==> config.mk <==
export PLATFORM = ihp-sg13g2
export DESIGN_NAME = console_ctrl_flat
export DESIGN_NICKNAME = d
export VERILOG_FILES = /design/src/rtl/console_ctrl_if.sv /design/src/rtl/console_ctrl.sv /design/src/flat_wrapper.sv
export SDC_FILE = /design/constraint.sdc
export NUM_CORES = 1
export LEC_CHECK = 0
export ABC_AREA = 1
export CORE_ASPECT_RATIO = 0.7
export CORE_MARGIN = 20
export CORE_UTILIZATION = 70
export CTS_CLUSTER_SIZE = 6
export DETAILED_ROUTE_END_ITERATION = 8
export DONT_BUFFER_PORTS = 1
export PLACE_DENSITY = 0.88
export SYNTH_ARGS = -nofsm -noshare
export SYNTH_HDL_FRONTEND = slang
export SYNTH_SLANG_ARGS = --single-unit
==> constraint.sdc <==
create_clock -name clk -period 4.1 [get_ports clk]
set_input_delay 0.205 -clock clk [delete_from_list [all_inputs] [get_ports clk]]
set_output_delay 0.205 -clock clk [all_outputs]
set_load 0.01 [all_outputs]
==> src/rtl/console_ctrl_if.sv <==
// Console controller bus: UART byte handshake in, cursor/scroll state and VRAM write port out.
// Latency: none, this is wiring only.
// Backpressure: rx_ready from the controller gates acceptance of rx_data.
interface console_ctrl_if #(
  parameter int COLS   = 40,
  parameter int ROWS   = 30,
  parameter int ADDR_W = 13
);
  localparam int CW = $clog2(COLS);
  localparam int RW = $clog2(ROWS);

  logic              rx_valid;
  logic [7:0]        rx_data;
  logic              rx_ready;
  logic [CW-1:0]     cursor_x;
  logic [RW-1:0]     cursor_y;
  logic [RW-1:0]     top_row;
  logic              busy;
  logic              we;
  logic [ADDR_W-1:0] waddr;
  logic [7:0]        wdata;

  // Byte source / VRAM sink side
  modport master (
    output rx_valid, rx_data,
    input  rx_ready, cursor_x, cursor_y, top_row, busy, we, waddr, wdata
  );

  // Controller side
  modport slave (
    input  rx_valid, rx_data,
    output rx_ready, cursor_x, cursor_y, top_row, busy, we, waddr, wdata
  );
endinterface

==> src/rtl/console_ctrl.sv <==
// Text console controller: decodes a byte stream into VRAM writes, cursor moves, scroll and fills.
// Latency: VRAM write is registered, one cycle after the accepting edge; cursor moves on that edge.
// Backpressure: rx_ready is low for the whole row/page fill; a held byte waits for the next IDLE cycle.
module console_ctrl #(
  parameter int COLS           = 40,
  parameter int ROWS           = 30,
  parameter int ADDR_W         = 13,
  parameter int TAB            = 8,
  parameter bit CLEAR_ON_RESET = 1'b1
) (
  input  logic clk,
  input  logic rst,
  console_ctrl_if.slave bus
);
  localparam int CW    = $clog2(COLS);
  localparam int RW    = $clog2(ROWS);
  localparam int CW1   = CW + 1;
  localparam int RW1   = RW + 1;
  localparam int TOTAL = COLS * ROWS;

  localparam logic [7:0]        SPACE    = 8'h20;
  localparam logic [ADDR_W-1:0] COLS_A   = ADDR_W'(COLS);
  localparam logic [ADDR_W-1:0] ROW_LAST = ADDR_W'(COLS - 1);
  localparam logic [ADDR_W-1:0] ALL_LAST = ADDR_W'(TOTAL - 1);
  localparam logic [CW-1:0]     X_MAX    = CW'(COLS - 1);
  localparam logic [RW-1:0]     Y_MAX    = RW'(ROWS - 1);
  localparam logic [RW:0]       ROWS_E   = RW1'(ROWS);
  localparam logic [CW:0]       COLS_E   = CW1'(COLS);
  localparam logic [CW:0]       TAB_MASK = CW1'(TAB - 1);

  typedef enum logic [1:0] {IDLE, CLR_ROW, CLR_ALL} state_t;

  state_t            state;
  logic [CW-1:0]     cx;
  logic [RW-1:0]     cy;
  logic [RW-1:0]     top;
  logic              we_q;
  logic [ADDR_W-1:0] waddr_q;
  logic [7:0]        wdata_q;
  logic [ADDR_W-1:0] fill_base;
  logic [ADDR_W-1:0] fill_cnt;

  // Next-state values for the byte currently offered on rx_data
  logic [CW-1:0]     nx;
  logic [RW-1:0]     ny;
  logic [RW-1:0]     ntop;
  state_t            nstate;
  logic              n_we;
  logic [ADDR_W-1:0] n_addr;
  logic [7:0]        n_data;
  logic              newline;
  logic [CW:0]       tab_next;
  logic [RW-1:0]     top_inc;

  // Logical (row, col) to VRAM address; the row wrap is a single compare/subtract
  function automatic logic [ADDR_W-1:0] cell_addr(input logic [RW-1:0] t,
                                                  input logic [RW-1:0] row,
                                                  input logic [CW-1:0] col);
    logic [RW:0] s;
    s = {1'b0, t} + {1'b0, row};
    if (s >= ROWS_E) s = s - ROWS_E;
    return ADDR_W'(s) * COLS_A + ADDR_W'(col);
  endfunction

  assign top_inc  = (top == Y_MAX) ? '0 : top + RW'(1);
  // Next tab stop strictly to the right: round x up past its TAB-aligned block
  assign tab_next = ({1'b0, cx} | TAB_MASK) + CW1'(1);

  // Decode the offered byte into cursor motion, an optional write and the follow-on state
  always_comb begin
    nx      = cx;
    ny      = cy;
    ntop    = top;
    nstate  = IDLE;
    n_we    = 1'b0;
    n_addr  = cell_addr(top, cy, cx);
    n_data  = bus.rx_data;
    newline = 1'b0;
    if (bus.rx_data >= 8'h20 && bus.rx_data <= 8'h7E) begin
      n_we = 1'b1;
      if (cx == X_MAX) newline = 1'b1;
      else             nx = cx + CW'(1);
    end else begin
      case (bus.rx_data)
        8'h0D: nx = '0;
        8'h0A: newline = 1'b1;
        8'h08, 8'h7F: begin
          if (cx != '0) begin
            nx     = cx - CW'(1);
            n_we   = 1'b1;
            n_data = SPACE;
            n_addr = cell_addr(top, cy, cx - CW'(1));
          end else if (cy != '0) begin
            nx     = X_MAX;
            ny     = cy - RW'(1);
            n_we   = 1'b1;
            n_data = SPACE;
            n_addr = cell_addr(top, cy - RW'(1), X_MAX);
          end
        end
        8'h09: begin
          if (tab_next >= COLS_E) newline = 1'b1;
          else                    nx = tab_next[CW-1:0];
        end
        8'h0C: begin
          nx     = '0;
          ny     = '0;
          ntop   = '0;
          nstate = CLR_ALL;
        end
        8'h11: if (cx != '0)    nx = cx - CW'(1);
        8'h12: if (cx != X_MAX) nx = cx + CW'(1);
        8'h13: if (cy != '0)    ny = cy - RW'(1);
        8'h14: if (cy != Y_MAX) ny = cy + RW'(1);
        default: ;
      endcase
    end
    // Newline at the bottom scrolls: the old top row becomes the new bottom row and gets blanked
    if (newline) begin
      nx = '0;
      if (cy != Y_MAX) begin
        ny = cy + RW'(1);
      end else begin
        ntop   = top_inc;
        nstate = CLR_ROW;
      end
    end
  end

  // Controller FSM: accepts bytes in IDLE, otherwise streams space fills to VRAM
  always_ff @(posedge clk or posedge rst) begin
    if (rst) begin
      state     <= CLEAR_ON_RESET ? CLR_ALL : IDLE;
      cx        <= '0;
      cy        <= '0;
      top       <= '0;
      we_q      <= 1'b0;
      waddr_q   <= '0;
      wdata_q   <= '0;
      fill_base <= '0;
      fill_cnt  <= '0;
    end else begin
      we_q <= 1'b0;
      case (state)
        IDLE: begin
          if (bus.rx_valid) begin
            cx        <= nx;
            cy        <= ny;
            top       <= ntop;
            state     <= nstate;
            we_q      <= n_we;
            fill_cnt  <= '0;
            // Only consumed on a scroll, where the old top row is the row to blank
            fill_base <= ADDR_W'(top) * COLS_A;
            if (n_we) begin
              waddr_q <= n_addr;
              wdata_q <= n_data;
            end
          end
        end
        CLR_ROW: begin
          we_q    <= 1'b1;
          waddr_q <= fill_base + fill_cnt;
          wdata_q <= SPACE;
          if (fill_cnt == ROW_LAST) begin
            fill_cnt <= '0;
            state    <= IDLE;
          end else begin
            fill_cnt <= fill_cnt + ADDR_W'(1);
          end
        end
        CLR_ALL: begin
          we_q    <= 1'b1;
          waddr_q <= fill_cnt;
          wdata_q <= SPACE;
          if (fill_cnt == ALL_LAST) begin
            fill_cnt <= '0;
            state    <= IDLE;
          end else begin
            fill_cnt <= fill_cnt + ADDR_W'(1);
          end
        end
        default: state <= IDLE;
      endcase
    end
  end

  assign bus.rx_ready = (state == IDLE);
  assign bus.busy     = (state != IDLE);
  assign bus.cursor_x = cx;
  assign bus.cursor_y = cy;
  assign bus.top_row  = top;
  assign bus.we       = we_q;
  assign bus.waddr    = waddr_q;
  assign bus.wdata    = wdata_q;
endmodule
==> src/flat_wrapper.sv <==
// flat-port wrapper written by rule: the top's interface ports become plain ports
module console_ctrl_flat 
#(
  parameter int COLS           = 40,
  parameter int ROWS           = 30,
  parameter int ADDR_W         = 13,
  parameter int TAB            = 8,
  parameter bit CLEAR_ON_RESET = 1'b1
)
  (clk, rst, bus_rx_valid, bus_rx_data, bus_rx_ready, bus_cursor_x, bus_cursor_y, bus_top_row, bus_busy, bus_we, bus_waddr, bus_wdata);
  console_ctrl_if #(.COLS(COLS), .ROWS(ROWS), .ADDR_W(ADDR_W)) bus_i ();
  input  logic clk;
  input  logic rst;
  input wire logic [$bits(bus_i.rx_valid)-1:0] bus_rx_valid;
  input wire logic [$bits(bus_i.rx_data)-1:0] bus_rx_data;
  output wire logic [$bits(bus_i.rx_ready)-1:0] bus_rx_ready;
  output wire logic [$bits(bus_i.cursor_x)-1:0] bus_cursor_x;
  output wire logic [$bits(bus_i.cursor_y)-1:0] bus_cursor_y;
  output wire logic [$bits(bus_i.top_row)-1:0] bus_top_row;
  output wire logic [$bits(bus_i.busy)-1:0] bus_busy;
  output wire logic [$bits(bus_i.we)-1:0] bus_we;
  output wire logic [$bits(bus_i.waddr)-1:0] bus_waddr;
  output wire logic [$bits(bus_i.wdata)-1:0] bus_wdata;
  assign bus_i.rx_valid = bus_rx_valid;
  assign bus_i.rx_data = bus_rx_data;
  assign bus_rx_ready = bus_i.rx_ready;
  assign bus_cursor_x = bus_i.cursor_x;
  assign bus_cursor_y = bus_i.cursor_y;
  assign bus_top_row = bus_i.top_row;
  assign bus_busy = bus_i.busy;
  assign bus_we = bus_i.we;
  assign bus_waddr = bus_i.waddr;
  assign bus_wdata = bus_i.wdata;
  console_ctrl #(.COLS(COLS), .ROWS(ROWS), .ADDR_W(ADDR_W), .TAB(TAB), .CLEAR_ON_RESET(CLEAR_ON_RESET)) u_core (.clk(clk), .rst(rst), .bus(bus_i));
endmodule
==> ihp-sg13g2_excerpts/config.mk <==
# Some lines of ihp-sg13g2/config.mk
# A value set with ?= is a default, which the design's own settings replace.
export DONT_USE_CELLS += \
sg13g2_lgcp_1 \
sg13g2_sighold \
sg13g2_slgcp_1 \
sg13g2_dfrbp_2
export CORE_MARGIN ?= 17.5
export PLACE_DENSITY ?= 0.65
export MIN_ROUTING_LAYER    ?= Metal2
export MAX_ROUTING_LAYER    ?= Metal5
==> ihp-sg13g2_excerpts/tech.lef <==
# Some lines of ihp-sg13g2/lef/sg13g2_tech.lef
LAYER Metal1
  TYPE ROUTING ;
  DIRECTION HORIZONTAL ;
  PITCH 0.42 ;
  WIDTH 0.16 ;
END Metal1
LAYER Metal2
  TYPE ROUTING ;
  DIRECTION VERTICAL ;
  PITCH 0.48 ;
  WIDTH 0.20 ;
END Metal2
LAYER Metal3
  TYPE ROUTING ;
  DIRECTION HORIZONTAL ;
  PITCH 0.42 ;
  WIDTH 0.20 ;
END Metal3
LAYER Metal4
  TYPE ROUTING ;
  DIRECTION VERTICAL ;
  PITCH 0.48 ;
  WIDTH 0.20 ;
END Metal4
LAYER Metal5
  TYPE ROUTING ;
  DIRECTION HORIZONTAL ;
  PITCH 0.42 ;
  WIDTH 0.20 ;
END Metal5
# Some lines of ihp-sg13g2/lef/sg13g2_stdcell.lef
SITE CoreSite
  CLASS CORE ;
  SIZE 0.48 BY 3.78 ;
END CoreSite
==> ihp-sg13g2_excerpts/setRC.tcl <==
# Some lines of ihp-sg13g2/setRC.tcl
# Resistance in kohm and capacitance in pF, per um of wire. Final timing uses extracted values instead.
set_layer_rc -layer Metal2 -resistance 2.53519E-03 -capacitance 1.69121E-04
set_layer_rc -layer Metal3 -resistance 1.54329E-03 -capacitance 1.82832E-04
set_layer_rc -layer Metal4 -resistance 6.31424E-04 -capacitance 1.66454E-04
set_layer_rc -layer Metal5 -resistance 6.84051E-04 -capacitance 8.57431E-05
set_wire_rc -signal -resistance 2.07259E-03 -capacitance 1.73072E-04
set_wire_rc -clock -resistance 2.48603E-03 -capacitance 1.44812E-04
==> ihp-sg13g2_excerpts/cells.lib <==
/* Parts of the Liberty data used for synthesis and timing (excerpt, values as in the source).
   Cells: for some kinds of gate, the type with the most instances after synthesis of the first run.
   Some cells of the worst setup path after layout of the first run are included. Delay tables are
   given for some arcs of that path, cut to the rows and columns near its slews and loads. Other
   cells, attributes and tables are omitted. */
/* ihp-sg13g2/lib/sg13g2_stdcell_typ_1p20V_25C.lib */
library (sg13g2_stdcell_typ_1p20V_25C) {
  delay_model : table_lookup;
  capacitive_load_unit (1,pf);
  leakage_power_unit : "1pW";
  time_unit : "1ns";
  voltage_unit : "1V";
  nom_temperature : 25;
  nom_voltage : 1.2;
  operating_conditions (sg13g2_stdcell_typ_1p20V_25C) {
    process : 1;
    temperature : 25;
    voltage : 1.2;
  }
  lu_table_template (TIMING_DELAY_7x7ds1) {
    variable_1 : input_net_transition;
    variable_2 : total_output_net_capacitance;
  }
  cell (sg13g2_a21oi_2) {
    area : 14.5152;
    pin (Y) {
      direction : "output";
      function : "!((A1*A2)+B1)";
      max_capacitance : 0.6;
      timing () {
        related_pin : "A2";
        timing_sense : negative_unate;
        timing_type : combinational;
        cell_rise (TIMING_DELAY_7x7ds1) {
          index_1 ("0.0966, 0.174");
          index_2 ("0.001, 0.0468, 0.078");
          values ( \
            "0.0785486, 0.218856, 0.309313", \
            "0.0945351, 0.246691, 0.338073" \
          );
        }
      }
    }
    pin (A1) {
      direction : "input";
      capacitance : 0.00581304;
    }
    pin (A2) {
      direction : "input";
      capacitance : 0.00608028;
    }
    pin (B1) {
      direction : "input";
      capacitance : 0.00564011;
    }
  }
  cell (sg13g2_buf_1) {
    area : 7.2576;
    pin (X) {
      direction : "output";
      function : "A";
      max_capacitance : 0.3;
      timing () {
        related_pin : "A";
        timing_sense : positive_unate;
        timing_type : combinational;
        cell_fall (TIMING_DELAY_7x7ds1) {
          index_1 ("0.0186, 0.0966");
          index_2 ("0.0648, 0.108, 0.18");
          values ( \
            "0.200168, 0.296146, 0.455843", \
            "0.234525, 0.330515, 0.491617" \
          );
        }
      }
    }
    pin (A) {
      direction : "input";
      capacitance : 0.00226339;
    }
  }
  cell (sg13g2_dfrbpq_1) {
    area : 48.9888;
    cell_leakage_power : 510.516;
    pin (Q) {
      direction : "output";
      function : "IQ";
      max_capacitance : 0.3;
      timing () {
        related_pin : "CLK";
        timing_sense : non_unate;
        timing_type : rising_edge;
        cell_fall (TIMING_DELAY_7x7ds1) {
          index_1 ("0.0186, 0.0966");
          index_2 ("0.001, 0.0234, 0.039");
          values ( \
            "0.154285, 0.209118, 0.243731", \
            "0.191894, 0.246853, 0.281603" \
          );
        }
      }
    }
    pin (CLK) {
      direction : "input";
      capacitance : 0.00276968;
    }
    pin (D) {
      direction : "input";
      capacitance : 0.00141962;
    }
    pin (RESET_B) {
      direction : "input";
      capacitance : 0.00508666;
    }
    ff (IQ,IQN) {
      clear : "RESET_B'";
      clocked_on : "CLK";
      next_state : "D";
    }
  }
  cell (sg13g2_inv_1) {
    area : 5.4432;
    cell_leakage_power : 63.0032;
    pin (Y) {
      direction : "output";
      function : "!(A)";
      max_capacitance : 0.3;
    }
    pin (A) {
      direction : "input";
      capacitance : 0.00286745;
    }
  }
  cell (sg13g2_nand2_1) {
    area : 7.2576;
    cell_leakage_power : 81.2456;
    pin (Y) {
      direction : "output";
      function : "!(A*B)";
      max_capacitance : 0.3;
    }
    pin (A) {
      direction : "input";
      capacitance : 0.00288593;
    }
    pin (B) {
      direction : "input";
      capacitance : 0.00297812;
    }
  }
  cell (sg13g2_nand2_2) {
    area : 10.8864;
    pin (Y) {
      direction : "output";
      function : "!(A*B)";
      max_capacitance : 0.6;
      timing () {
        related_pin : "A";
        timing_sense : negative_unate;
        timing_type : combinational;
        cell_rise (TIMING_DELAY_7x7ds1) {
          index_1 ("0.0186, 0.0966");
          index_2 ("0.001, 0.0468");
          values ( \
            "0.0204448, 0.0866931", \
            "0.0389719, 0.129352" \
          );
        }
      }
    }
    pin (A) {
      direction : "input";
      capacitance : 0.00559162;
    }
    pin (B) {
      direction : "input";
      capacitance : 0.00571313;
    }
  }
  cell (sg13g2_nor2_1) {
    area : 7.2576;
    cell_leakage_power : 82.9235;
    pin (Y) {
      direction : "output";
      function : "!(A+B)";
      max_capacitance : 0.3;
    }
    pin (A) {
      direction : "input";
      capacitance : 0.00304068;
    }
    pin (B) {
      direction : "input";
      capacitance : 0.00291906;
    }
  }
  cell (sg13g2_nor2_2) {
    area : 10.8864;
    pin (Y) {
      direction : "output";
      function : "!(A+B)";
      max_capacitance : 0.3;
      timing () {
        related_pin : "B";
        timing_sense : negative_unate;
        timing_type : combinational;
        cell_fall (TIMING_DELAY_7x7ds1) {
          index_1 ("0.0186, 0.0966, 0.174");
          index_2 ("0.001, 0.0234");
          values ( \
            "0.0197571, 0.0476104", \
            "0.0386333, 0.0870498", \
            "0.0485818, 0.112864" \
          );
        }
      }
    }
    pin (A) {
      direction : "input";
      capacitance : 0.00580332;
    }
    pin (B) {
      direction : "input";
      capacitance : 0.00560432;
    }
  }
  cell (sg13g2_o21ai_1) {
    area : 9.072;
    cell_leakage_power : 126.64;
    pin (Y) {
      direction : "output";
      function : "!((A1+A2)*B1)";
      max_capacitance : 0.3;
    }
    pin (A1) {
      direction : "input";
      capacitance : 0.00337155;
    }
    pin (A2) {
      direction : "input";
      capacitance : 0.0033406;
    }
    pin (B1) {
      direction : "input";
      capacitance : 0.00320963;
    }
  }
  cell (sg13g2_xor2_1) {
    area : 14.5152;
    pin (X) {
      direction : "output";
      function : "(A^B)";
      max_capacitance : 0.3;
      timing () {
        related_pin : "B";
        timing_sense : non_unate;
        timing_type : combinational;
        cell_rise (TIMING_DELAY_7x7ds1) {
          index_1 ("0.0186, 0.0966");
          index_2 ("0.001, 0.0234, 0.039");
          values ( \
            "0.0503842, 0.183117, 0.273298", \
            "0.0767082, 0.215298, 0.305925" \
          );
        }
      }
    }
    pin (A) {
      direction : "input";
      capacitance : 0.00574527;
    }
    pin (B) {
      direction : "input";
      capacitance : 0.00513561;
    }
  }
}
**Cells and area after synthesis of the first run, for the excerpt's cell types**

Instances and area:

| cell type | number | total area (um2) |
|---|---|---|
| nand2_1 | 171 | 1241.0 |
| inv_1 | 114 | 620.5 |
| nor2_1 | 83 | 602.4 |
| dfrbpq_1 | 61 | 2988.3 |
| o21ai_1 | 61 | 553.4 |
| nand2_2 | 25 | 272.2 |
| xor2_1 | 19 | 275.8 |
| buf_1 | 12 | 87.1 |
| nor2_2 | 7 | 76.2 |
| a21oi_2 | 5 | 72.6 |
| types not in the excerpt (24) | 260 | 2898.9 |
| all cells | 818 | 9688.4 |

**Worst setup path after layout of the first run, arc by arc**

Loads are pin plus wire capacitance. Wire resistance can move a delay away from a plain table lookup.

- Path kind: reg-to-reg
- Clock arrival at the launching flip-flop: 0.2856 ns

Arc by arc:

| cell type | timing arc | edges | input wire delay (ns) | input slew (ns) | load (pF) | cell delay (ns) | output arrival (ns) |
|---|---|---|---|---|---|---|---|
| dfrbpq_1 | CLK -> Q | rise -> fall | 0.0000 | 0.0261 | 0.0087 | 0.1768 | 0.4624 |
| buf_1 | A -> X | fall -> fall | 0.0000 | 0.0356 | 0.0663 | 0.2102 | 0.6726 |
| nor2_2 | B -> Y | fall -> rise | 0.0005 | 0.2086 | 0.0164 | 0.1381 | 0.8112 |
| nand4_1 | A -> Y | rise -> fall | 0.0001 | 0.1147 | 0.0387 | 0.3975 | 1.2088 |
| nand2_2 | B -> Y | fall -> rise | 0.0006 | 0.4410 | 0.0146 | 0.1339 | 1.3433 |
| xnor2_1 | B -> Y | rise -> rise | 0.0002 | 0.1062 | 0.0065 | 0.1199 | 1.4634 |
| nor2b_1 | B_N -> Y | rise -> rise | 0.0000 | 0.0959 | 0.0129 | 0.1749 | 1.6383 |
| nor2_2 | B -> Y | rise -> fall | 0.0001 | 0.1223 | 0.0126 | 0.0696 | 1.7079 |
| nand2_2 | A -> Y | fall -> rise | 0.0002 | 0.0488 | 0.0160 | 0.0522 | 1.7603 |
| nand2_2 | A -> Y | rise -> fall | 0.0002 | 0.0548 | 0.0195 | 0.0818 | 1.8423 |
| xor2_1 | B -> X | fall -> rise | 0.0002 | 0.0731 | 0.0138 | 0.1467 | 1.9893 |
| nand2_1 | A -> Y | rise -> fall | 0.0001 | 0.1458 | 0.0146 | 0.1380 | 2.1274 |
| a21oi_2 | A2 -> Y | fall -> rise | 0.0002 | 0.1130 | 0.0124 | 0.1174 | 2.2450 |
| nand2_1 | A -> Y | rise -> fall | 0.0001 | 0.0848 | 0.0073 | 0.0805 | 2.3255 |
| a21oi_1 | A1 -> Y | fall -> rise | 0.0001 | 0.0620 | 0.0139 | 0.1393 | 2.4649 |
| nand3_1 | C -> Y | rise -> fall | 0.0003 | 0.1408 | 0.0084 | 0.1411 | 2.6063 |
| nand2_1 | A -> Y | fall -> rise | 0.0001 | 0.1072 | 0.0070 | 0.0687 | 2.6751 |
| nand2_1 | A -> Y | rise -> fall | 0.0001 | 0.0530 | 0.0059 | 0.0624 | 2.7376 |
| nand3_1 | A -> Y | fall -> rise | 0.0001 | 0.0781 | 0.0081 | 0.0685 | 2.8063 |
| nand2_2 | A -> Y | rise -> fall | 0.0001 | 0.0550 | 0.0074 | 0.0530 | 2.8594 |
| a21oi_2 | A1 -> Y | fall -> rise | 0.0000 | 0.0535 | 0.0026 | 0.0587 | 2.9182 |

- Data arrival time: 2.9182 ns
- Required time: 4.2709 ns
- Path slack: 1.3527 ns

==> results of run 1 <==
where the power goes:
group	internal (mW)	switching [mW]
sequential	1.03	0.146
clock	0.585	0.231
combinational	0.926	1.55
total	2.54	1.93
placed cells by master, fill, tap and decap left out, types with 7 or more instances in the layout:
master	netlist	layout
sg13g2_nor3_1	18	18
sg13g2_a21o_1	10	10
sg13g2_o21ai_1	61	61
sg13g2_nand2_2	25	25
sg13g2_xor2_1	19	19
sg13g2_nor2_1	83	83
sg13g2_xnor2_1	33	33
sg13g2_dfrbpq_1	61	61
sg13g2_nand4_1	7	7
sg13g2_nor2b_1	15	15
sg13g2_nand3_1	51	51
sg13g2_inv_1	114	117
sg13g2_buf_1	12	30
sg13g2_nand2_1	171	171
sg13g2_buf_16	1	16
sg13g2_a22oi_1	14	14
sg13g2_a21oi_1	39	39
sg13g2_nor2_2	7	7
sg13g2_inv_2	10	10
sg13g2_a221oi_1	10	10
sg13g2_nand2b_1	13	13
state kept, by name, indices dropped and copies added (netlist names):
name and flops:
u_core.bus.cursor_y 5, u_core.bus.top_row 5, u_core.state 2, u_core.bus.we 1
u_core.fill_cnt 13, u_core.bus.cursor_x 6, u_core.bus.wdata 8, u_core.fill_base 8
u_core.bus.waddr 13
metal layers:
layer | global-route usage [%] | vias to the layer above | share of wire, %
Metal3 | 19.3 | 385 | 45
Metal4 | 0.451 | 15 | 9.0
Metal1 | - | 2705 | -
Metal5 | 0 | - | 0.48
Metal2 | 29.0 | 2616 | 45
path summary, 6_finish.rpt:
| kind | start | to | cells past startpoint |
|---|---|---|---|
| max | u_core.bus.cursor_y[1] | u_core.bus.waddr[10] | 20 |
| min | rst | u_core.fill_base[8] | 1 |
| max reg2reg | u_core.bus.cursor_y[1] | u_core.bus.waddr[10] | 20 |
| min reg2reg | u_core.bus.wdata[7] | u_core.bus.wdata[7] | 1 |
| max in group asynchronous | rst | u_core.bus.waddr[3] | 6 |
| min in group clk | bus_rx_data[6] | u_core.bus.wdata[6] | 3 |
logic make-up (layout without fill, tap and decap cells):
family                    after synthesis  count (layout)  share of synthesized area (%)
AOI/OAI and AO/OA                     139             139                           14.5
and+or+nand+nor                       414             414                           35.4
xor gates and xnor gates               52              52                           7.79
buffers and inverters                 152             177                           11.5
DFF                                    61              61                           30.8
critical path, stage by stage (launching register included):
cell	delay [ps]
sg13g2_dfrbpq_1	180
sg13g2_buf_1	210
sg13g2_nor2_2	140
sg13g2_nand4_1	400
sg13g2_nand2_2	130
sg13g2_xnor2_1	120
sg13g2_nor2b_1	170
sg13g2_nor2_2	70
sg13g2_nand2_2	50
sg13g2_nand2_2	80
sg13g2_xor2_1	150
sg13g2_nand2_1	140
sg13g2_a21oi_2	120
sg13g2_nand2_1	80
sg13g2_a21oi_1	140
sg13g2_nand3_1	140
sg13g2_nand2_1	70
sg13g2_nand2_1	60
sg13g2_nand3_1	70
sg13g2_nand2_2	50
sg13g2_a21oi_2	60
per-stage QoR:
step                      area, sq um  setup slack, ps
after floorplan                  9690             1960
after global placement           9520             1580
after detailed placement         9520             1490
after CTS                       10300             1400
after global routing            10300             1140
final                           10300             1350
area by class of cell:
type                            instances  share of cell area [%]
Timing Repair Buffer                   30                    2.12
Multi-Input combinational cell        605                    54.3
Clock inverter                          3                   0.159
Clock buffer                           17                    7.29
Inverter                              127                    7.06
Sequential cell                        61                    29.1
==> tab_implementation.tex, run 1 <==
\begin{tabular}{lr}
\hline
Metric & Value \\
\hline
\multicolumn{2}{l}{\textbf{Status}} \\
\quad Outcome & finished with violations \\
\quad Failing checks & max-fanout violations \\
\multicolumn{2}{l}{\textbf{Route}} \\
\quad Post-detailed-route wirelength per cell & 26.2 um \\
\quad Metal3 Routed Length & 10.0 mm \\
\quad Wire length the detailed router placed on Metal2 & 9.94 mm \\
\quad Metal4 WL post-DR & 2.00 mm \\
\quad Total length of routed wires & 22.1 mm \\
\quad Count of antenna-violating nets left after detailed routing & 0 \\
\quad Router iterations before antenna repair & 6 \\
\quad DRC violation count after routing & 0 \\
\quad 1st-iter DRT viols & 505 \\
\quad Via density & 6.79 \\
\quad Number of vias in the routed layout & 5721 \\
\multicolumn{2}{l}{\textbf{CTS}} \\
\quad Clock tree root buffer cell & sg13g2\_buf\_8 \\
\quad Clk Latency, worst-skew pair & 300 ps \\
\quad TritonCTS clock tree & built \\
\quad Number of buffers created by CTS & 17 \\
\quad CTS Sinks & 61 \\
\quad Worst-path clk slew & 30 ps \\
\quad Number of buffers added for setup after CTS & 0 \\
\quad CTS HTree Levels & 4 \\
\quad CTS resizes & 0 \\
\quad Bufs on Longest Clock Path & 2 \\
\quad Count of hold buffers inserted by post-cts repair & 0 \\
\multicolumn{2}{l}{\textbf{STA}} \\
\quad Minimum period implied by the final worst setup slack & 2750 ps \\
\quad Final count of negative-setup-slack endpoints & 0 \\
\quad Final-report max-slew violation count & 0 \\
\quad Setup Skew & 11.9 ps \\
\quad Max-fanout violation count & 1 \\
\quad Least-Margin Pin Slew & 453 ps \\
\quad Post-route clock period utilization & 67.0\% \\
\quad Hold violation total from the final report & 0 \\
\quad RSZ-0062 raised after global routing & false \\
\quad Worst hold slack & 111 ps \\
\quad Worst max-slew margin expressed relative to the limit & 82.0\% \\
\quad Sum of negative setup slack & 0 ps \\
\quad Highest achievable clock rate & 364 MHz \\
\multicolumn{2}{l}{\textbf{Global route}} \\
\quad Congestion Overflow GR & 0 \\
\quad Antenna violations before repair & 0 \\
\quad Vias in the first global route & 5391 \\
\quad Gr usage total & 11.9\% \\
\quad Wire length of the first global-routing pass & 35.1 mm \\
\quad Maximum number of pins on one net before global-route repair & 17 \\
\multicolumn{2}{l}{\textbf{Run}} \\
\quad Max cap viols & 0 \\
\multicolumn{2}{l}{\textbf{Setup path}} \\
\quad Worst R2R Setup Slack & 1350 ps \\
\quad Worst endpoint required time & 4270 ps \\
\quad Worst setup path category & flip-flop to flip-flop \\
\quad Nature of the critical path endpoint & flip-flop \\
\quad Kind of launch point of the worst setup path & flip-flop \\
\quad Maximum fanout count along the critical path & 8 \\
\quad CP Data Arrival Time & 2920 ps \\
\multicolumn{2}{l}{\textbf{Yosys}} \\
\quad Synthesized area per cell & 11.8 sq um \\
\quad Post-synthesis net count & 829 \\
\quad Mapped Area & 0.00969 sq mm \\
\quad Synth warnings & 1 \\
\quad Sequential-to-total area share from yosys stat & 30.8\% \\
\quad Leading cell type by number of instances after synthesis & sg13g2\_nand2\_1 \\
\quad Synthesis-stage register bit count & 61 \\
\quad Synthesized netlist cell count & 818 \\
\quad Count of unique library cells instantiated by Yosys & 34 \\
\quad Top-area cell type share of the netlist area & 30.8\% \\
\quad Top cell types by occurrence after synthesis & sg13g2\_nand2\_1, sg13g2\_inv\_1, sg13g2\_nor2\_1, sg13g2\_dfrbpq\_1, sg13g2\_o21ai\_1 \\
\quad Main flop type after synthesis & sg13g2\_dfrbpq\_1 \\
\quad Cell taking the most area after synthesis & sg13g2\_dfrbpq\_1 \\
\quad Cell types occupying the most area after synthesis & sg13g2\_dfrbpq\_1, sg13g2\_nand2\_1, sg13g2\_inv\_1, sg13g2\_nor2\_1, sg13g2\_o21ai\_1 \\
\multicolumn{2}{l}{\textbf{Placement}} \\
\quad Final weighted congestion in routability-driven placement & 0.562 \\
\quad Number of port buffers & 0 \\
\quad Number of cells in the design after placement & 823 \\
\quad HPWL after DPL & 16.9 mm \\
\multicolumn{2}{l}{\textbf{Floorplan}} \\
\quad Horizontal die dimension & 181 um \\
\quad Placeable Area & 0.0132 sq mm \\
\quad Top-level port count & 51 \\
\quad Number of tap instances & 0 \\
\quad Number of placement rows & 25 \\
\quad Die Height & 138 um \\
\quad Area enclosed by the die boundary & 0.0250 sq mm \\
\quad Effective utilization at floorplan & 73.2\% \\
\multicolumn{2}{l}{\textbf{Layout}} \\
\quad Area added between synthesis and finish & 6.14\% \\
\quad FF+latch area & 0.00299 sq mm \\
\quad Footprint of the multi-input gates & 0.00559 sq mm \\
\quad Filler cells & 557 \\
\quad Proportion of layout cells with a drive suffix above 1 & 8.78\% \\
\quad Nets & 853 \\
\quad Final std cells w/o fill & 843 \\
\quad Post-layout util & 77.6\% \\
\quad Diodes inserted & 0 \\
\multicolumn{2}{l}{\textbf{Power and ir drop}} \\
\quad Leakage Power & 257 nW \\
\quad Pwr per Cell Area & 434 mW/mm\^{}2 \\
\quad Post-route total power & 4.46 mW \\
\quad Max IR drop VDD & 14.8 mV \\
\multicolumn{2}{l}{\textbf{Worst hold path}} \\
\quad Type of the tightest min-delay check & primary input to asynchronous set/reset pin \\
\hline
\end{tabular}
(Power assumes the default switching activity.)
==> run 2: changes to the inputs <==
--- a/config.mk
+++ b/config.mk
@@ -8,11 +8,11 @@
 export ABC_AREA = 1
 export CORE_ASPECT_RATIO = 0.7
 export CORE_MARGIN = 20
-export CORE_UTILIZATION = 70
+export CORE_UTILIZATION = 59
 export CTS_CLUSTER_SIZE = 6
 export DETAILED_ROUTE_END_ITERATION = 8
 export DONT_BUFFER_PORTS = 1
-export PLACE_DENSITY = 0.88
+export PLACE_DENSITY = 0.79
 export SYNTH_ARGS = -nofsm -noshare
 export SYNTH_HDL_FRONTEND = slang
 export SYNTH_SLANG_ARGS = --single-unit
==> constraint.sdc (replaced) <==
create_clock -name clk -period 2.5 [get_ports clk]
set_input_delay 0.125 -clock clk [delete_from_list [all_inputs] [get_ports clk]]
set_output_delay 0.125 -clock clk [all_outputs]
set_load 0.01 [all_outputs]
==> tab_implementation.tex, run 2 (synthesis results as in run 1) <==
\begin{tabular}{lr}
\hline
Metric & Value \\
\hline
\multicolumn{2}{l}{\textbf{Global route}} \\
\quad Maximum number of pins on one net before global-route repair & 17 (unchanged) \\
\quad Antenna violations before repair & 0 (unchanged) \\
\quad Wire length of the first global-routing pass & 33.2 mm (-5.3\%) \\
\quad Vias in the first global route & 5408 (+0.32\%) \\
\quad Gr usage total & 9.98\% (-1.9 points) \\
\quad Congestion Overflow GR & 0 (unchanged) \\
\multicolumn{2}{l}{\textbf{Placement}} \\
\quad Final weighted congestion in routability-driven placement & 0.482 (-14\%) \\
\quad Number of port buffers & 0 (unchanged) \\
\quad Placement-stage worst setup slack & 123 ps (-1370 ps) \\
\quad HPWL after DPL & 16.9 mm (-0.34\%) \\
\multicolumn{2}{l}{\textbf{CTS}} \\
\quad Clock tree root buffer cell & sg13g2\_buf\_8 \\
\quad Number of buffers created by CTS & 17 (unchanged) \\
\quad TritonCTS clock tree & built \\
\quad CTS Sinks & 61 (unchanged) \\
\quad CTS HTree Levels & 4 (unchanged) \\
\quad Worst-path clk slew & 30 ps (about the same) \\
\quad Clk Latency, worst-skew pair & 300 ps (about the same) \\
\quad Bufs on Longest Clock Path & 2 (unchanged) \\
\multicolumn{2}{l}{\textbf{STA}} \\
\quad Post-route clock period utilization & 94.0\% (+27 points) \\
\quad Max-fanout violation count & 1 (unchanged) \\
\quad Highest achievable clock rate & 425 MHz (+17\%) \\
\quad Worst hold slack & 38.7 ps (-72.1 ps) \\
\quad Final count of negative-setup-slack endpoints & 0 (unchanged) \\
\quad Final-report max-slew violation count & 0 (unchanged) \\
\quad Worst max-slew margin expressed relative to the limit & 85.0\% (+3.0 points) \\
\quad Setup WS post-layout & 149 ps (-1200 ps) \\
\quad Hold violation total from the final report & 0 (unchanged) \\
\quad Setup Skew & 13.4 ps (+1.42 ps) \\
\quad RSZ-0062 raised after global routing & true \\
\quad Least-Margin Pin Slew & 377 ps (-75.7 ps) \\
\quad Minimum period implied by the final worst setup slack & 2350 ps (-396 ps) \\
\multicolumn{2}{l}{\textbf{Route}} \\
\quad Number of vias in the routed layout & 5459 (-4.6\%) \\
\quad Count of antenna-violating nets left after detailed routing & 0 (unchanged) \\
\quad Via density & 6.36 (-6.4\%) \\
\quad Post-detailed-route wirelength per cell & 24.7 um (-5.9\%) \\
\quad Total length of routed wires & 21.2 mm (-4.1\%) \\
\quad Router iterations before antenna repair & 5 (-1) \\
\quad DRC violation count after routing & 0 (unchanged) \\
\quad 1st-iter DRT viols & 481 (-4.8\%) \\
\multicolumn{2}{l}{\textbf{Layout}} \\
\quad Area added between synthesis and finish & 8.17\% \\
\quad Proportion of layout cells with a drive suffix above 1 & 11.4\% (+2.6 points) \\
\quad Filler cells & 765 (+37\%) \\
\quad Diodes inserted & 0 (unchanged) \\
\quad Most frequent cells in the layout & sg13g2\_nand2\_1, sg13g2\_inv\_1, sg13g2\_nor2\_1 \\
\quad Nets & 869 (+1.9\%) \\
\quad Most common library cell in the layout ignoring fill and taps & sg13g2\_nand2\_1 \\
\multicolumn{2}{l}{\textbf{Setup path}} \\
\quad CP Data Arrival Time & 2510 ps (-410 ps) \\
\quad Worst setup path category & flip-flop to flip-flop \\
\quad Maximum fanout count along the critical path & 7 (-1) \\
\quad Kind of launch point of the worst setup path & flip-flop \\
\quad Worst endpoint required time & 2660 ps (-1610 ps) \\
\quad Nature of the critical path endpoint & flip-flop \\
\multicolumn{2}{l}{\textbf{Status}} \\
\quad Outcome & finished with violations \\
\quad Failing checks & max-fanout violations \\
\multicolumn{2}{l}{\textbf{Floorplan}} \\
\quad Number of tap instances & 0 (unchanged) \\
\quad Top-level port count & 51 (unchanged) \\
\quad Number of placement rows & 27 (+8.0\%) \\
\quad Die Height & 147 um (+6.3\%) \\
\quad Horizontal die dimension & 193 um (+6.9\%) \\
\quad Placeable Area & 0.0156 sq mm (+18\%) \\
\quad Effective utilization at floorplan & 62.2\% (-11 points) \\
\quad Area enclosed by the die boundary & 0.0284 sq mm (+14\%) \\
\multicolumn{2}{l}{\textbf{Worst hold path}} \\
\quad Type of the tightest min-delay check & primary input to flip-flop \\
\multicolumn{2}{l}{\textbf{Run}} \\
\quad Max cap viols & 0 (unchanged) \\
\hline
\end{tabular}
## run 2: cell type report
cell class                 instances  area [sq um]  share of cell area [%]
multi-input combinational        605          5640                    53.8
sequential                        61          3000                    28.6
clock buffer                      17           749                    7.15
inverter                         127           729                    6.96
timing repair buffer              46           350                    3.34
clock inverter                     3          16.3                   0.156
## run 2: through the flow
stage | setup TNS [ps] | instances | util, % | area (sq um)
finish | 0 | 859 | 67.3 | 10500
global route | -66.6 | 859 | 67.3 | 10500
floorplan | 0 | 818 | - | 9690
CTS | 0 | 849 | 66.3 | 10300
global placement | 0 | 829 | 61.4 | 9560
detailed placement | 0 | 829 | 61.4 | 9560
## run 2: path summary, 6_finish.rpt
| check | to | slack [ps] | cells after the start | start |
|---|---|---|---|---|
| max | u_core.bus.waddr[10] | 150 | 23 | u_core.bus.cursor_y[0] |
| min | u_core.bus.wdata[3] | 40 | 3 | bus_rx_data[3] |
| max reg2reg | u_core.bus.waddr[10] | 150 | 23 | u_core.bus.cursor_y[0] |
| min reg2reg | u_core.bus.waddr[12] | 320 | 2 | u_core.bus.waddr[12] |
| max in group asynchronous | u_core.bus.waddr[2] | 1640 | 4 | rst |
| min in group asynchronous | u_core.bus.waddr[8] | 130 | 1 | rst |
## run 2: critical path, stage by stage, from the launching register on
cell and delay [ps]:
sg13g2_dfrbpq_2 240, sg13g2_nand2_2 70, sg13g2_inv_1 70, sg13g2_a21oi_2 90
sg13g2_xnor2_1 140, sg13g2_nor2_2 90, sg13g2_nor2b_2 160, sg13g2_nand2_2 90
sg13g2_nand2_2 60, sg13g2_nand2_2 80, sg13g2_nand2_2 60, sg13g2_nand2_2 110
sg13g2_xnor2_1 140, sg13g2_buf_1 110, sg13g2_nand2_2 60, sg13g2_nand2_2 80
sg13g2_nor2_2 90, sg13g2_nor2b_1 110, sg13g2_nand2_1 80, sg13g2_nand2_1 50
sg13g2_nand2_1 50, sg13g2_nand3_1 60, sg13g2_nand2_2 60, sg13g2_a21oi_2 60
## run 2: what timing repair did
action / in CTS / in global routing
resized for setup: 0 / 23
hold endpoints to repair: 0 / 1
setup buffers: 0 / 9
hold buffers: 0 / 1
endpoints found under the setup margin: 0 / 20
## run 2: routing by layer
| metal | global-route usage [%] | routed length (um) | share of wire (%) |
|---|---|---|---|
| Metal5 | 0 | 25 | 0.12 |
| Metal4 | 0.0628 | 1080 | 5.1 |
| Metal3 | 17.7 | 10300 | 48 |
| Metal2 | 22.7 | 9830 | 46 |
Power of run 2 is left out: the tool's default activity adds up to more than one toggle a clock period on the data nets, which glitch-free logic cannot reach.
==> run 3: changes to the inputs <==
--- a/config.mk
+++ b/config.mk
@@ -13,6 +13,7 @@
 export DETAILED_ROUTE_END_ITERATION = 8
 export DONT_BUFFER_PORTS = 1
 export PLACE_DENSITY = 0.79
+export REMOVE_ABC_BUFFERS = 1
 export SYNTH_ARGS = -nofsm -noshare
 export SYNTH_HDL_FRONTEND = slang
 export SYNTH_SLANG_ARGS = --single-unit
==> tab_implementation.tex, run 3 (synthesis results as in run 1) <==
\begin{tabular}{lr}
\hline
Metric & Value \\
\hline
\multicolumn{2}{l}{\textbf{Layout}} \\
\quad Most common library cell in the layout ignoring fill and taps & sg13g2\_nand2\_1 \\
\quad Diodes inserted & 0 (unchanged) \\
\quad Proportion of layout cells with a drive suffix above 1 & 11.0\% (-0.39 points) \\
\quad Nets & 881 (+1.4\%) \\
\quad Area added between synthesis and finish & 9.06\% \\
\quad Final design instance area without fill & 0.0106 sq mm (+0.83\%) \\
\quad Most frequent cells in the layout & sg13g2\_nand2\_1, sg13g2\_inv\_1, sg13g2\_nor2\_1 \\
\multicolumn{2}{l}{\textbf{Route}} \\
\quad DRC violation count after routing & 0 (unchanged) \\
\quad Total length of routed wires & 20.7 mm (-2.2\%) \\
\quad Number of vias in the routed layout & 5436 (-0.42\%) \\
\quad 1st-iter DRT viols & 378 (-21\%) \\
\quad Router iterations before antenna repair & 5 (unchanged) \\
\quad Wire length the detailed router placed on Metal2 & 9.53 mm (-3.1\%) \\
\quad Metal3 Routed Length & 10.1 mm (-1.1\%) \\
\quad Metal4 WL post-DR & 1.02 mm (-5.6\%) \\
\quad Count of antenna-violating nets left after detailed routing & 0 (unchanged) \\
\quad Via density & 6.24 (-1.8\%) \\
\quad Post-detailed-route wirelength per cell & 23.8 um (-3.6\%) \\
\multicolumn{2}{l}{\textbf{Setup path}} \\
\quad Nature of the critical path endpoint & flip-flop \\
\quad CP max stage delay & 220 ps (-20 ps) \\
\quad Buf+Inv Stages, Crit Path & 3 (+1) \\
\quad CP Data Arrival Time & 2580 ps (+70 ps) \\
\quad Crit path max-delay cell type & sg13g2\_dfrbpq\_2 \\
\quad Family with the most delay on the worst path & simple AND/OR/NAND/NOR gates \\
\quad Worst setup path category & flip-flop to flip-flop \\
\quad Chain of cells forming the critical path & buf\_2, nor2\_2, nand3\_1, buf\_4, nand2\_1, nand2\_2, xnor2\_1, nor2b\_2, nor2\_2, nand2\_2, nand2\_2, xor2\_1, inv\_2, nand2\_2, nand2\_2, nand3\_1, nand2\_2, nor3\_2, nand3\_1, nand2\_1, nand2\_1, nand3\_1, nand2\_2, a21oi\_2 \\
\quad Worst endpoint required time & 2680 ps (+20 ps) \\
\quad Worst R2R Setup Slack & 90 ps (-60 ps) \\
\quad Kind of launch point of the worst setup path & flip-flop \\
\quad Maximum fanout count along the critical path & 8 (+1) \\
\quad Crit path top cell by count & sg13g2\_nand2\_2 \\
\multicolumn{2}{l}{\textbf{Status}} \\
\quad Outcome & finished with violations \\
\quad Failing checks & max-fanout violations \\
\multicolumn{2}{l}{\textbf{Placement}} \\
\quad HPWL after DPL & 16.5 mm (-2.2\%) \\
\quad Final weighted congestion in routability-driven placement & 0.500 (+3.6\%) \\
\quad Standard cell area after detailed placement & 0.00958 sq mm (+0.15\%) \\
\quad Number of port buffers & 0 (unchanged) \\
\multicolumn{2}{l}{\textbf{STA}} \\
\quad Max-fanout violation count & 1 (unchanged) \\
\quad Hold violation total from the final report & 0 (unchanged) \\
\quad Minimum period implied by the final worst setup slack & 2410 ps (+56.2 ps) \\
\quad RSZ-0062 raised after global routing & true \\
\quad Setup Skew & 6.74 ps (-6.61 ps) \\
\quad Sum of negative setup slack & 0 ps (unchanged) \\
\quad Final-report max-slew violation count & 0 (unchanged) \\
\quad Worst max-slew margin expressed relative to the limit & 86.7\% (+1.7 points) \\
\quad Final count of negative-setup-slack endpoints & 0 (unchanged) \\
\quad Post-route clock period utilization & 96.3\% (+2.2 points) \\
\quad Highest achievable clock rate & 415 MHz (-2.3\%) \\
\quad Least-Margin Pin Slew & 334 ps (-43.3 ps) \\
\multicolumn{2}{l}{\textbf{Global route}} \\
\quad Congestion Overflow GR & 0 (unchanged) \\
\quad Maximum number of pins on one net before global-route repair & 17 (unchanged) \\
\quad Vias in the first global route & 5261 (-2.7\%) \\
\quad Gr usage total & 9.64\% (-0.34 points) \\
\quad Antenna violations before repair & 0 (unchanged) \\
\quad Wire length of the first global-routing pass & 32.1 mm (-3.4\%) \\
\multicolumn{2}{l}{\textbf{Floorplan}} \\
\quad Number of tap instances & 0 (unchanged) \\
\quad Number of placement rows & 27 (unchanged) \\
\quad Horizontal die dimension & 193 um (unchanged) \\
\quad Effective utilization at floorplan & 62.2\% (unchanged) \\
\quad Top-level port count & 51 (unchanged) \\
\quad Placeable Area & 0.0156 sq mm (unchanged) \\
\quad Area enclosed by the die boundary & 0.0284 sq mm (unchanged) \\
\quad Die Height & 147 um (unchanged) \\
\multicolumn{2}{l}{\textbf{CTS}} \\
\quad Clock tree root buffer cell & sg13g2\_buf\_8 \\
\quad Bufs on Longest Clock Path & 2 (unchanged) \\
\quad Worst-path clk slew & 30 ps (about the same) \\
\quad Clk Latency, worst-skew pair & 290 ps (about the same) \\
\quad Number of buffers created by CTS & 17 (unchanged) \\
\quad CTS HTree Levels & 4 (unchanged) \\
\quad TritonCTS clock tree & built \\
\quad CTS Sinks & 61 (unchanged) \\
\multicolumn{2}{l}{\textbf{Worst hold path}} \\
\quad Type of the tightest min-delay check & primary input to asynchronous set/reset pin \\
\multicolumn{2}{l}{\textbf{Run}} \\
\quad Max cap viols & 0 (unchanged) \\
\hline
\end{tabular}
-- run 3: changes by cell type in the layout (fill, tap and decap cells not counted), moves of 2 or more --
cell and delta:
sg13g2_buf_2 -2, sg13g2_inv_2 -2, sg13g2_inv_1 +2, sg13g2_buf_1 +14
-- run 3: worst paths after layout --
| check | end | from | cells past startpoint |
|---|---|---|---|
| worst max-delay path | u_core.bus.waddr[10] | u_core.bus.cursor_y[0] | 24 |
| worst min-delay path | u_core.bus.we | rst | 1 |
| worst max register to register | u_core.bus.waddr[10] | u_core.bus.cursor_y[0] | 24 |
| worst min register to register | u_core.fill_base[7] | u_core.fill_base[7] | 2 |
| max in group asynchronous | u_core.bus.top_row[2] | rst | 4 |
| min in group clk | u_core.bus.wdata[5] | bus_rx_data[5] | 3 |
-- run 3: worst register-to-register path, stage by stage (launching register included) --
cell             delay [ps]
sg13g2_dfrbpq_2         220
sg13g2_buf_2            100
sg13g2_nor2_2           100
sg13g2_nand3_1          110
sg13g2_buf_4            100
sg13g2_nand2_1           50
sg13g2_nand2_2           70
sg13g2_xnor2_1          130
sg13g2_nor2b_2          120
sg13g2_nor2_2            70
sg13g2_nand2_2           80
sg13g2_nand2_2           60
sg13g2_xor2_1           190
sg13g2_inv_2             70
sg13g2_nand2_2           50
sg13g2_nand2_2           50
sg13g2_nand3_1           50
sg13g2_nand2_2           80
sg13g2_nor3_2           160
sg13g2_nand3_1          140
sg13g2_nand2_1           60
sg13g2_nand2_1           50
sg13g2_nand3_1           60
sg13g2_nand2_2           50
sg13g2_a21oi_2           60
-- run 3: cell type report --
| class | instances | area, sq um |
|---|---|---|
| sequential | 61 | 3000 |
| inverter | 127 | 726 |
| clock buffer | 17 | 749 |
| multi-input combinational | 605 | 5650 |
| fill | 805 | 5010 |
| timing repair buffer | 58 | 432 |
| clock inverter | 3 | 16.3 |
-- run 3: per-layer routing --
metal | up-vias | track usage, % | part of all wire, %
Metal2 | 2476 | 21.4 | 46
Metal1 | 2758 | - | -
Metal5 | - | 0 | 0.14
Metal4 | 2 | 0.393 | 4.9
Metal3 | 200 | 17.2 | 49
-- run 3: stage by stage --
stage	cells	hold slack, ps	utilization [%]	worst slack (ps)
4_1_cts	851	7.19	66.4	33.8
5_1_grt	871	21.5	67.8	-69.9
3_5_place_dp	831	297	61.5	64.4
6_report	871	38.7	67.8	92.9
2_1_floorplan	793	277	-	348
3_3_place_gp	831	294	61.5	165
-- run 3: what timing repair did --
item,4_1_cts,5_1_grt
gates resized for setup,0,20
setup buffers,0,20
endpoints found under the setup margin,0,16
hold buffers,0,0
Power of run 3 is left out for the same reason.
